==> src/rtl/fifo_rd_stream.sv <==
// Read-side drain stage: pulls words from a synchronous FIFO into a 3-entry skid buffer
// and presents them on a valid/ready stream. Statistics counters exist only under FIFO_RD_STATS_EN.
module fifo_rd_stream #(
    parameter int FIFO_WIDTH = 16,
    parameter int CNT_WIDTH  = 16
) (
    input  logic                  clk,
    input  logic                  rst_n,
    input  logic [FIFO_WIDTH-1:0] fifo_data_out,
    input  logic                  fifo_empty,
    input  logic                  fifo_underflow,
    output logic                  fifo_rd_en,
    output logic [FIFO_WIDTH-1:0] m_data,
    output logic                  m_valid,
    input  logic                  m_ready,
    output logic                  err_underflow,
    output logic [CNT_WIDTH-1:0]  word_cnt,
    output logic [CNT_WIDTH-1:0]  stall_cnt
);

    typedef enum logic [1:0] {IDLE, STREAM, STALL} state_t;

    logic [FIFO_WIDTH-1:0] mem [3];
    logic [1:0]            wr_idx, rd_idx, occ, occ_next;
    logic                  inflight, active, capture, pop;
    state_t                state;

    function automatic logic [1:0] next_idx(input logic [1:0] i);
        return (i == 2'd2) ? 2'd0 : i + 2'd1;
    endfunction

    // Credit check uses registered state only, so m_ready never reaches fifo_rd_en.
    // 'active' keeps the read request low while reset is held and for the first edge after it.
    assign fifo_rd_en = active && !fifo_empty && (({1'b0, occ} + {2'b00, inflight}) < 3'd3);
    assign capture    = inflight && !fifo_underflow;
    assign pop        = m_valid && m_ready;
    assign m_valid    = (state == STALL) || ((state == STREAM) && (occ != 2'd0));
    assign m_data     = mem[rd_idx];

    always_comb begin
        occ_next = occ;
        if (capture && !pop)
            occ_next = occ + 2'd1;
        else if (!capture && pop)
            occ_next = occ - 2'd1;
    end

    always_ff @(posedge clk or negedge rst_n) begin
        if (!rst_n) begin
            for (int i = 0; i < 3; i++)
                mem[i] <= '0;
            wr_idx        <= 2'd0;
            rd_idx        <= 2'd0;
            occ           <= 2'd0;
            inflight      <= 1'b0;
            active        <= 1'b0;
            err_underflow <= 1'b0;
        end else begin
            active   <= 1'b1;
            inflight <= fifo_rd_en;
            occ      <= occ_next;
            if (capture) begin
                mem[wr_idx] <= fifo_data_out;
                wr_idx      <= next_idx(wr_idx);
            end
            if (inflight && fifo_underflow)
                err_underflow <= 1'b1;
            if (pop)
                rd_idx <= next_idx(rd_idx);
        end
    end

    always_ff @(posedge clk or negedge rst_n) begin
        if (!rst_n)
            state <= IDLE;
        else if (occ_next == 2'd3)
            state <= STALL;
        else if ((occ_next != 2'd0) || fifo_rd_en)
            state <= STREAM;
        else
            state <= IDLE;
    end

`ifdef FIFO_RD_STATS_EN
    logic [CNT_WIDTH-1:0] word_q, stall_q;

    always_ff @(posedge clk or negedge rst_n) begin
        if (!rst_n) begin
            word_q  <= '0;
            stall_q <= '0;
        end else begin
            if (pop && (word_q != '1))
                word_q <= word_q + 1'b1;
            if (m_valid && !m_ready && (stall_q != '1))
                stall_q <= stall_q + 1'b1;
        end
    end

    assign word_cnt  = word_q;
    assign stall_cnt = stall_q;
`else
    assign word_cnt  = '0;
    assign stall_cnt = '0;
`endif

endmodule
==> config.mk <==
export PLATFORM = asap7
export DESIGN_NAME = fifo_rd_stream
export DESIGN_NICKNAME = d
export VERILOG_FILES = /design/src/rtl/fifo_rd_stream.sv
export SDC_FILE = /design/constraint.sdc
export NUM_CORES = 1
export LEC_CHECK = 0
export BUFFER_PORTS_ARGS = -buffer_cell BUFx2_ASAP7_75t_R
export CAP_MARGIN = 10
export CORE_MARGIN = 1
export CORE_UTILIZATION = 35
export CORNER = WC
export DETAILED_ROUTE_END_ITERATION = 10
export PLACE_DENSITY_LB_ADDON = 0.2
export SLEW_MARGIN = 10
export SYNTH_ARGS = -nofsm -noshare
export SYNTH_HDL_FRONTEND = slang
export SYNTH_SLANG_ARGS = --single-unit
==> constraint.sdc <==
# times in ps, capacitances in fF
create_clock -name clk -period 350 [get_ports clk]
set_clock_uncertainty 15 [all_clocks]
set_input_delay 35 -clock clk [delete_from_list [all_inputs] [get_ports clk]]
set_output_delay 35 -clock clk [all_outputs]
set_load 0.5 [all_outputs]
# Yosys cells after proc, flatten, opt, wreduce, memory -nomap -nowiden
# Index checks and enable logic that the tools add are counted.
[totals]
reg_bits = 59
latch_bits = 0
ram_bits = 0
rom_bits = 0
inputBits = 21
out_inout_bits = 51
elab_cells = 55
n_memories = 0
[classes]
add_sub_neg = 5
n_mul = 0
div_mod_pow = 0
n_lt_le_gt_ge = 4
n_eq_ne = 5
shifts = 0
n_mux = 12
bitwise_logic = 2
reduce_logical = 17
[op_table]
columns = ["operator", "n"]
rows = [
  ["48-bit bitwise mux", 1],
  ["16-bit 2-to-1 mux", 3],
  ["16-bit binary-select mux with 2-bit select", 1],
  ["16-bit demux with 2-bit select", 1],
  ["2-bit 2-to-1 mux", 5],
  ["1-bit logical AND", 9],
  ["2-bit == test, second input constant", 4],
  ["2-bit by 1-bit adder with 2-bit output, second input constant", 3],
  ["3-bit greater-or-equal comparator, second input constant", 2],
  ["2-bit inverter with 3-bit output", 2],
  ["1-bit zero test", 4],
  ["2-bit nonzero test", 2],
  ["2-bit by 1-bit adder with 3-bit output", 1],
  ["3-bit by 1-bit < comparator with 1-bit output, second input constant", 1],
  ["3-bit by 2-bit < comparator with 1-bit output, second input constant", 1],
  ["2-bit by 1-bit == test with 1-bit output, second input constant", 1],
  ["1-bit logical OR", 2],
  ["2-bit by 1-bit subtractor with 2-bit output, second input constant", 1],
  ["1-bit 2-to-1 mux", 1],
]

# Depth between registers and ports, before layout
# Gate-level depths: netlist (run 1).
[logic_depth]
ltp_word = 11
mapped_depth = 7
ltp_nobuf = 5

# Least setup slack after synthesis (run 1)
# Ideal clock, no wire load.
[synth_path]
path_type = "reg2reg"
from = "reg occ[1]"
to = "reg state[1]"
setup_ps = 35.4
arrival_time_ps = 350.3
required_ps = 299.6
setup_slack_ps = -50.7
stages_incl_launch_ff = 6
n_path_buf = 0
synth_period_minus_slack_ps = 400.7
path_cell_list = "DFFASRHQNx1 NAND2x2 AND3x4 OA21x2 XNOR2x1 AO221x2"
[synth_between]
elab_chain_cells = 9
elab_cells_between_ends = 13
classes_between = "2 x add/sub; 1 x eq/ne; 3 x mux; 7 x reduce/logical"
[synth_rtl]
columns = ["element", "line", "rtl"]
rows = [
  ["start: declaration", "24", "logic [1:0] wr_idx, rd_idx, occ, occ_next;"],
  ["start signal: assignment", "61", "occ <= occ_next;"],
  ["2-bit nonzero test", "37", "assign m_valid = (state == STALL) || ((state == STREAM) && (occ != 2'd0));"],
  ["1-bit logical AND", "37", ""],
  ["1-bit logical OR", "37", ""],
  ["1-bit logical AND", "36", "assign pop = m_valid && m_ready;"],
  ["1-bit logical AND / 1-bit zero test (equally long branches)", "44, 42", ""],
  ["2-bit 2-to-1 mux / 1-bit logical AND (equally long branches)", "44, 42", ""],
  ["2-bit 2-to-1 mux *", "42", "if (capture && !pop)"],
  ["2-bit == test *", "76", "else if (occ_next == 2'd3)"],
  ["2-bit 2-to-1 mux *", "76", ""],
  ["end signal: assignment", "75", "state <= IDLE;"],
  ["end signal: assignment", "77", "state <= STALL;"],
  ["end signal: assignment", "79", "state <= STREAM;"],
  ["end: declaration", "26", "state_t state;"],
]
# Mark *: on every way between the ends. The rest lies on a longest branch, timed or not.
# A chain may end at the register's enable or synchronous reset.

# Worst setup path after layout (run 1)
[layout_path]
from = "reg rd_idx[1]"
to = "out m_data[15]"
[layout_between]
elab_chain_cells = 4
[layout_rtl]
columns = ["element", "line", "rtl"]
rows = [
  ["start: declaration", "24", ""],
  ["start signal: assignment", "69", "rd_idx <= next_idx(rd_idx);"],
  ["2-bit inverter with 3-bit output (not written as such)", "38", "assign m_data = mem[rd_idx];"],
  ["16-bit binary-select mux with 2-bit select", "38", ""],
  ["16-bit 2-to-1 mux (not written as such) (2 in a row)", "38", ""],
  ["end: declaration", "13", "output logic [FIFO_WIDTH-1:0] m_data,"],
]
# Every way passes these cells. The select of a mux whose other input is x is not followed.

==> results.ini, run 1 <==
[finish]
drive_gt1_frac = 0.363
fin_nets = 536
syn_to_final_growth_pct = 33.8
post-route-util = 0.474
fillCellCount = 708
num_antenna_cells = 0
stdcell_count = 604
design_area_um2 = 61.2

[power]
power_density_mw_per_mm2 = 14100
p_leak_nw = 604
ir_drop_mv = 3.18

[synthesis]
ys_ff_latch = 59
ys_seq_area_frac = 0.489
synth_cell_types = 27
yosys_warnings = 1
postSynthAreaPerCell_um2 = 0.135
synth_area_leader_cell = DFFASRHQNx1
synth_top_area_share = 0.489
synthTopCellsByArea = DFFASRHQNx1 (49%), AO21x1 (13%), NOR2x1 (8.6%), BUFx2 (7.3%), OA211x2 (4.1%)
syn_area_um2 = 45.8
syn_inst = 339

[worst_setup_path]
critical_path_required_ps = 300
arrival_ps = 385
cp-start-kind = register
crit_fanout = 6
crit_type = reg2out
endpoint_kind = output pin

[clocking]
clk_pin_slew_ps = 32
cts_max_level = 3
ctsLongestPathBuffers = 2
cts-root-buf = BUFx4
clkSinkCount = 59
clock_latency_ps = 89
cts_tree = done
cts_buffers = 9

[route]
wl_per_cell_um = 1.54
first_iter_violations = 65
wirelength_um = 933
wl_m4_um = 73
dr.pass1.iters = 3
m2_length_um = 372
via_per_inst = 5.59
drc = 0
num_vias = 3378
wl_m3_um = 439
drtAntennaViolNets = 0

[die]
fp.dieH_um = 13.4
start_util = 0.354
io_pins = 72
die-area_um2 = 180
fp-row-count = 42
die_w_um = 13.4
core-area_um2 = 129

[place]
io_buffers = 39
gp_congestion = 0.509
dp.cells = 533
place_area_um2 = 54.0
dpl.hpwl_um = 622

[job]
cap_violations = 0

[timing]
finalSetupViolations = 24
slew_viol_final = 0
period_minus_slack_ps = 435
worstMarginPinSlew_ps = 171
hold_viol = 0
slew_headroom = 0.466
fin_ws_ps = -84.7
rsz0062_at_grt = true
timing.fmax_ghz = 2.30
finalCritPeriodShare = 1.24

[global_routing]
grt_max_degree = 36
grt_pass1_vias = 3201
grt_pass1_wl_um = 1440
grt_use_total = 0.0634
overflow = 0

[outcome]
outcome = finished, violations left
violations = setup timing

[min_path]
hold_path.class = in2reg

## stage by stage
step / setup TNS, ps / hold WS [ps] / setup WS (ps) / power [W]
after floorplan: -161 / -8.25 / -50.7 / 0.000618
after CTS: -1698 / 6.57 / -90.1 / 0.000846
after detailed placement: -50.6 / 42.3 / -25.5 / 0.000711
after global routing: -1960 / 0.815 / -101 / 0.000901
final: -1596 / 9.89 / -84.7 / 0.000861
after global placement: -37.0 / 42.6 / -19.8 / 0.000708
## cell usage in the layout (no fill, tap or decap), drive strengths merged
cell       Yosys  final
OR4            1      1
AOI22          2      2
AND3           7      7
AO221          1      1
DFFASRHQN     59     59
INV           39     43
BUF           50    137
AND2          14     14
OAI21          1      1
OR3            2      2
OR2            4      4
AO32           1      1
TIELO          1     32
OA21           5      5
AO21          68     68
AND4           1      1
NAND2         17     17
TIEHI          1     60
XNOR2          2      2
XOR2           1      1
NOR2          46     46
OA211         16     16
## state kept, by name, summed over array words and instances, names as in the netlist
register,flops
err_underflow,1
state,2
wr_idx,2
inflight,1
occ,2
active,1
mem,48
rd_idx,2
## layout make-up
class                      count  area (µm²)  share of cell area
multi-input combinational    189        18.4               0.301
clock buffer                  12        1.24              0.0202
clock inverter                 4       0.306             0.00500
timing repair buffer         125        10.7               0.175
tie                           92        4.02              0.0657
sequential                    59        22.4               0.365
inverter                      39        1.71              0.0279
tap                           84        2.45              0.0400
## path summary, 6_finish.rpt
check                      slack, ps  cells past startpoint                   endpoint                       from
setup / recovery                 -85                      6                 m_data[15]      rd_idx[1]$_DFFE_PN0P_
hold / removal                    10                      4        mem[24]$_DFFE_PN0P_           fifo_data_out[8]
setup reg to reg                 -46                      8      rd_idx[0]$_DFFE_PN0P_           occ[1]$_DFF_PN0_
hold reg to reg                   84                      2  err_underflow$_DFFE_PN0P_  err_underflow$_DFFE_PN0P_
max in group asynchronous        221                      5         mem[3]$_DFFE_PN0P_                      rst_n
min in group asynchronous         20                      5        mem[37]$_DFFE_PN0P_                      rst_n
## logic make-up (layout without fill, tap and decap cells)
family | Yosys count | after routing | synth area share
AOI/OAI and AO/OA | 94 | 94 | 0.197
buffers and inverters | 89 | 180 | 0.119
DFF | 59 | 59 | 0.489
and+or+nand+nor | 92 | 92 | 0.182
xor gates and xnor gates | 3 | 3 | 0.0115
other | 2 | 92 | 0.00191
## Yosys cell counts, drive strengths merged
cell type	instances
TIEHI	1
OA211	16
AO32	1
AOI22	2
BUF	50
AO21	68
OR4	1
OR3	2
AO221	1
OAI21	1
XOR2	1
OA21	5
TIELO	1
AND4	1
AND3	7
NAND2	17
XNOR2	2
OR2	4
DFFASRHQN	59
INV	39
NOR2	46
AND2	14
## where the power goes
group	total [W]	internal (W)	switching, W
Sequential	0.000317	0.000268	0.0000491
Clock	0.000109	0.0000517	0.0000573
Combinational	0.000435	0.000259	0.000176
## per-layer routing
layer | vias to the layer above | part of all wire | track usage
M7 | - | 0 | 0
M6 | 0 | 0 | 0
M5 | 0 | 0.050 | 0.0316
M4 | 57 | 0.078 | 0.0226
M3 | 168 | 0.47 | 0.118
M2 | 1840 | 0.40 | 0.141
M1 | 1313 | - | -
## worst max-delay path: stages, from the launching register on
cell	delay, ps
DFFASRHQNx1	90
BUFx6f	34
BUFx3	35
NAND2x1	14
OA211x2	53
AO21x1	39
BUFx3	29
## timing repair
| action | CTS | global route |
|---|---|---|
| gates resized for setup | 20 | 29 |
| gates cloned | 0 | 4 |
| setup buffers | 4 | 8 |
| hold endpoints to repair | 74 | 0 |
| pin swaps | 2 | 6 |
| hold buffers | 40 | 0 |
| setup endpoints to repair | 24 | 66 |
(Power assumes the default switching activity.)
==> run 2: changes to the inputs <==
Settings changed: ABC_AREA from default to 1.
==> run 2 against run 1 <==
The flow still finishes with violations (setup timing). Clock-buffer cell count is 2 higher. Fmax is 2.2% higher. Final cell count is 2.3% higher. Global-route usage is 0.38 points higher. Area after synthesis is 0.83% higher. Clock power is 27% higher. Non-clock buffer count is 6 higher.
==> results.ini, run 2 <==
[outcome]
outcome = finished, violations left  ; unchanged
violations = setup timing  ; unchanged

[timing]
period_minus_slack_ps = 425  ; was 435 ps
rsz0062_at_grt = true  ; unchanged
slew_viol_final = 0  ; unchanged
hold_viol = 0  ; unchanged
timing.fmax_ghz = 2.35  ; was 2.30 GHz
finalCritPeriodShare = 1.22  ; was 1.24
finalSetupViolations = 75  ; was 24
worstMarginPinSlew_ps = 166  ; was 171 ps
fin_ws_ps = -75.4  ; was -84.7 ps
slew_headroom = 0.480  ; was 0.466

[route]
dr.pass1.iters = 2  ; was 3
via_per_inst = 5.59  ; about the same
wl_per_cell_um = 1.63  ; was 1.54 µm
drtAntennaViolNets = 0  ; unchanged
num_vias = 3455  ; was 3378
drc = 0  ; unchanged
first_iter_violations = 72  ; was 65
wirelength_um = 1010  ; was 933 µm

[clocking]
ctsLongestPathBuffers = 2  ; unchanged
cts_max_level = 3  ; unchanged
clk_pin_slew_ps = 32  ; about the same
clock_latency_ps = 91  ; was 89 ps
cts_buffers = 9  ; unchanged
cts-root-buf = BUFx4  ; unchanged
cts_tree = done  ; unchanged
clkSinkCount = 59  ; unchanged

[synthesis]
synth_top_area_share = 0.485  ; was 0.489
synthTopCellsByArea = DFFASRHQNx1 (48%), AO21x1 (9.9%), NOR2x1 (9.9%), BUFx2 (7.6%), INVx1 (5.7%)  ; was DFFASRHQNx1 (49%), AO21x1 (13%), NOR2x1 (8.6%), BUFx2 (7.3%), OA211x2 (4.1%)
synthFlopType = DFFASRHQNx1  ; unchanged
yosys-top-cells-count = INVx1 (60), DFFASRHQNx1 (59), AO21x1 (52), NOR2x1 (52), BUFx2 (48)  ; was AO21x1 (68), DFFASRHQNx1 (59), BUFx2 (46)
ys_async_sr_fraction = 1.00  ; unchanged
yosys_warnings = 1  ; unchanged
syn_inst = 346  ; was 339
synth_area_leader_cell = DFFASRHQNx1  ; unchanged
synth.most_common_cell = INVx1  ; was AO21x1
ys_seq_area_frac = 0.485  ; was 0.489
synth_cell_types = 24  ; was 27
ys_ff_latch = 59  ; unchanged
syn_area_um2 = 46.1  ; was 45.8 µm²
postSynthAreaPerCell_um2 = 0.133  ; was 0.135 µm²

[global_routing]
grt_max_degree = 36  ; unchanged
grt_pass1_wl_um = 1510  ; was 1440 µm
overflow = 0  ; unchanged
grt_use_total = 0.0671  ; was 0.0634
grt_pass1_vias = 3187  ; was 3201

[finish]
top_register = mem  ; unchanged
design_area_um2 = 65.8  ; was 61.2 µm²
largest_reg_flops = 48  ; unchanged
fin_nets = 550  ; was 536
fillCellCount = 707  ; was 708
drive_gt1_frac = 0.348  ; was 0.363
final_common_cell = BUFx2  ; unchanged
layout_common_cells = BUFx2 (74), TIEHIx1 (60), DFFASRHQNx1 (59)  ; was BUFx2 (92), AO21x1 (68), TIEHIx1 (60)
syn_to_final_growth_pct = 42.6  ; was 33.8%
num_antenna_cells = 0  ; unchanged
stdcell_count = 618  ; was 604

[worst_setup_path]
crit_buf_inv = 3  ; unchanged
crit_type = reg2out  ; unchanged
arrival_ps = 375  ; was 385 ps
critical_path_required_ps = 300  ; about the same
path_delay_family = flip-flops  ; was buffers and inverters
crit_fanout = 7  ; was 6
endpoint_kind = output pin  ; unchanged
cp-start-kind = register  ; unchanged
critPathMaxStageDelay_ps = 108  ; was 90 ps
slowest_stage = DFFASRHQNx1  ; unchanged
path_cells = BUFx3 -> BUFx6f -> AND3x1 -> AO221x1 -> BUFx3  ; was BUFx6f -> BUFx3 -> NAND2x1 -> OA211x2 -> AO21x1 -> BUFx3
crit_top_cell = BUFx3  ; unchanged

[die]
start_util = 0.355  ; was 0.354
core-area_um2 = 130  ; was 129 µm²
fp.dieH_um = 13.5  ; was 13.4 µm
io_pins = 72  ; unchanged
die-area_um2 = 182  ; was 180 µm²
fp-row-count = 42  ; unchanged
die_w_um = 13.5  ; was 13.4 µm

[place]
gp_congestion = 0.530  ; was 0.509
io_buffers = 39  ; unchanged
dpl.hpwl_um = 631  ; was 622 µm
dp.cells = 535  ; was 533
place_area_um2 = 54.2  ; was 54.0 µm²

[job]
cap_violations = 0  ; unchanged

[min_path]
hold_path.class = in2reg  ; unchanged

[power]
power_density_mw_per_mm2 = 15000  ; was 14100 mW/mm²
ir_drop_mv = 3.96  ; was 3.18 mV
p_leak_nw = 724  ; was 604 nW

==> run 2: logic make-up after synthesis <==
family / synth area share
buffers and inverters: 0.139
AOI/OAI and AO/OA: 0.184
and+or+nand+nor: 0.180
xor gates and xnor gates: 0.0104
other: 0.00190
DFF: 0.485
==> run 2: cell type report <==
class	instances	area (µm²)	share of cell area
tie	92	4.02	0.0612
clock buffer	14	1.85	0.0281
tap	84	2.45	0.0372
timing repair buffer	131	13.2	0.201
multi-input combinational	173	18.9	0.287
clock inverter	2	0.160	0.00244
sequential	59	22.4	0.340
inverter	63	2.86	0.0434
==> run 2: tightest hold or removal path: cells and delay by family <==
family	cells	cell delay (ps)
AOI/OAI and AO/OA	1	30
buffers and inverters	3	78
==> run 2: worst paths after layout <==
path | start | slack (ps) | cells past startpoint | to
max in group asynchronous | rst_n | 223 | 5 | inflight$_DFF_PN0_
max reg2reg | occ[0]$_DFF_PN0_ | -43 | 8 | state[0]$_DFF_PN0_
min in group asynchronous | rst_n | 21 | 5 | mem[17]$_DFFE_PN0P_
max | rd_idx[0]$_DFFE_PN0P_ | -75 | 5 | m_data[5]
min reg2reg | err_underflow$_DFFE_PN0P_ | 85 | 2 | err_underflow$_DFFE_PN0P_
min | fifo_data_out[7] | 10 | 4 | mem[39]$_DFFE_PN0P_
==> run 2: power breakdown <==
| group | switching (W) | leakage (nW) | internal (W) | total (W) |
|---|---|---|---|---|
| logic | 0.000210 | 540 | 0.000302 | 0.000513 |
| registers | 0.0000614 | 149 | 0.000274 | 0.000336 |
| clock network | 0.0000591 | 35.7 | 0.0000791 | 0.000138 |
==> run 2: through the flow <==
stage	setup TNS, ps	hold WS, ps	power, W	utilization	worst slack (ps)
3_5_place_dp	-88.6	44.1	0.000743	0.418	-36.7
6_report	-2182	10.2	0.000987	0.507	-75.4
5_1_grt	-3015	4.01	0.00103	0.507	-95.6
3_3_place_gp	-50.4	44.3	0.000739	0.418	-25.4
4_1_cts	-1428	0.144	0.000954	0.475	-81.7
2_1_floorplan	-84.8	-8.25	0.000636	-	-46.3
==> run 2: layer usage <==
metal	up-vias	share of wire	routed length (µm)	global-route usage
M5	0	0.049	49	0.0376
M3	191	0.50	508	0.132
M6	0	0	0	0
M2	1874	0.36	368	0.138
M4	53	0.081	82	0.0241
M7	-	0	0	0
M1	1337	-	-	-
==> run 2: repair_timing <==
item,CTS,global route
gates resized for setup,50,53
endpoints found under the setup margin,25,73
hold endpoints to repair,75,16
gates cloned,1,7
hold buffers,38,2
pin swaps,20,35
setup buffers,14,5
==> run 3: changes to the inputs <==
Settings changed: CTS_CLUSTER_DIAMETER from default to 15.
Clock period 350 ps to 360 ps, I/O delays scaled along.
==> run 3 against run 2 <==
The run still ends with setup timing unresolved. Final cell count is 2.1% lower. Sequential power is 4% lower. Via count is 4.7% lower. Clock-buffer cell count stayed put. Non-clock buffer count is 12 lower. Power is 7.5% lower. Setup slack better by 9.6 ps. Register-to-register slack better by 6 ps. First-iteration DRC count is 2.8% higher. Die area stayed put. Critical path depth is 1 lower. Highest routed layer unchanged.
==> results.ini, run 3 (same netlist as run 2, synthesis figures left out) <==
[worst_setup_path]
path_delay_family = flip-flops  ; unchanged
path_cells = BUFx3 -> AND3x1 -> AO221x1 -> BUFx3  ; was BUFx3 -> BUFx6f -> AND3x1 -> AO221x1 -> BUFx3
crit_type = reg2out  ; unchanged
crit_top_cell = BUFx3  ; unchanged
endpoint_kind = output pin  ; unchanged
cp-start-kind = register  ; unchanged
critical_path_required_ps = 309  ; was 300 ps
crit_buf_inv = 2  ; was 3
cp.depth = 4  ; was 5
critPathMaxStageDelay_ps = 125  ; was 108 ps
crit_fanout = 7  ; unchanged
arrival_ps = 375  ; about the same
slowest_stage = DFFASRHQNx1  ; unchanged
ff2ff_path_depth = 8  ; unchanged

[route]
num_vias = 3291  ; was 3455
wl_m4_um = 66  ; was 82 µm
first_iter_violations = 74  ; was 72
via_per_inst = 5.44  ; was 5.59
dr.pass1.iters = 3  ; was 2
drtAntennaViolNets = 0  ; unchanged
wl_per_cell_um = 1.48  ; was 1.63 µm
wl_m3_um = 434  ; was 508 µm
wirelength_um = 893  ; was 1010 µm
highest_layer = M5  ; unchanged
drc = 0  ; unchanged
m2_length_um = 344  ; was 368 µm

[clocking]
cts_tree = done  ; unchanged
ctsLongestPathBuffers = 2  ; unchanged
cts_buffers = 9  ; unchanged
clkSinkCount = 59  ; unchanged
clk_pin_slew_ps = 29  ; was 32 ps
clock_latency_ps = 87  ; was 91 ps
cts_max_level = 3  ; unchanged
cts-root-buf = BUFx4  ; unchanged

[finish]
largest_reg_flops = 48  ; unchanged
post-route-util = 0.479  ; was 0.507
layout_common_cells = BUFx2 (83), TIEHIx1 (60), DFFASRHQNx1 (59)  ; was BUFx2 (74), TIEHIx1 (60), DFFASRHQNx1 (59)
num_antenna_cells = 0  ; unchanged
final_common_cell = BUFx2  ; unchanged
fin_nets = 538  ; was 550
top_register = mem  ; unchanged
stdcell_count = 605  ; was 618
drive_gt1_frac = 0.315  ; was 0.348
syn_to_final_growth_pct = 34.7  ; was 42.6%

[place]
dp.cells = 536  ; was 535
dpl.hpwl_um = 614  ; was 631 µm
gp_congestion = 0.514  ; was 0.530
io_buffers = 39  ; unchanged

[power]
p_leak_nw = 586  ; was 724 nW
power_density_mw_per_mm2 = 14700  ; was 15000 mW/mm²
ir_drop_mv = 3.80  ; was 3.96 mV

[timing]
whs_ps = 8.68  ; was 10.2 ps
timing.fmax_ghz = 2.35
worstMarginPinSlew_ps = 183  ; was 166 ps
finalCritPeriodShare = 1.18
fin_ws_ps = -65.8  ; was -75.4 ps
slew_viol_final = 0  ; unchanged
slew_headroom = 0.428  ; was 0.480
period_minus_slack_ps = 426
finalSetupViolations = 24  ; was 75
rsz0062_at_grt = true  ; unchanged
hold_viol = 0  ; unchanged

[die]
fp-row-count = 42  ; unchanged
io_pins = 72  ; unchanged
core-area_um2 = 130  ; unchanged
start_util = 0.355  ; unchanged
die_w_um = 13.5  ; unchanged
fp.dieH_um = 13.5  ; unchanged
die-area_um2 = 182  ; unchanged

[outcome]
outcome = finished, violations left  ; unchanged
violations = setup timing  ; unchanged

[job]
cap_violations = 0  ; unchanged

[global_routing]
grt_use_total = 0.0625  ; was 0.0671
grt_pass1_vias = 3303  ; was 3187
overflow = 0  ; unchanged
grt_pass1_wl_um = 1460  ; was 1510 µm
grt_max_degree = 28  ; was 36

[min_path]
hold_path.class = in2async  ; was in2reg

[run 3: where the power goes]
group	switching (W)	internal [W]
Combinational	0.000200	0.000272
Clock	0.0000513	0.0000670
Sequential	0.0000557	0.000267
[run 3: metrics by stage]
step | cell area [µm²] | power [W] | setup TNS [ps] | worst slack [ps]
6_report | 62.2 | 0.000913 | -1217 | -65.8
5_1_grt | 62.2 | 0.000955 | -1548 | -80.8
4_1_cts | 59.8 | 0.000874 | -1156 | -64.9
3_5_place_dp | 54.1 | 0.000722 | -67.4 | -29.8
3_3_place_gp | 54.1 | 0.000719 | -35.0 | -18.1
2_1_floorplan | 50.1 | 0.000618 | -57.6 | -36.3
[run 3: area by class of cell]
class | instances | area (µm²)
sequential | 59 | 22.4
clock inverter | 1 | 0.0729
tie | 92 | 4.02
fill | 726 | 67.7
multi-input combinational | 173 | 18.3
clock buffer | 14 | 1.69
inverter | 63 | 2.89
timing repair buffer | 119 | 10.4
tap | 84 | 2.45
[run 3: repair_timing]
action | 4_1_cts | 5_1_grt
pin swaps | 9 | 19
gates resized for setup | 17 | 45
endpoints found under the hold margin | 78 | 0
endpoints found under the setup margin | 24 | 30
hold buffers | 39 | 0
setup buffers | 8 | 10
[run 3: worst paths after layout]
check / slack [ps] / to / start
max: -66 / m_data[13] / rd_idx[0]$_DFFE_PN0P_
min: 9 / mem[24]$_DFFE_PN0P_ / rst_n
max reg2reg: -37 / state[0]$_DFF_PN0_ / occ[0]$_DFF_PN0_
min reg2reg: 85 / err_underflow$_DFFE_PN0P_ / err_underflow$_DFFE_PN0P_
max in group asynchronous: 244 / state[0]$_DFF_PN0_ / rst_n
min in group clk: 10 / rd_idx[1]$_DFFE_PN0P_ / m_ready
[run 3: worst min-delay path, cell delays in order]
cell   delay, ps
BUFx2         19
BUFx2         23
BUFx3         27
BUFx2         53
[run 3: per-layer routing]
layer  track usage  up-vias
M7               0        -
M2           0.132     1765
M3           0.127      160
M1               -     1312
M5          0.0298        0
M6               0        0
M4          0.0183       54
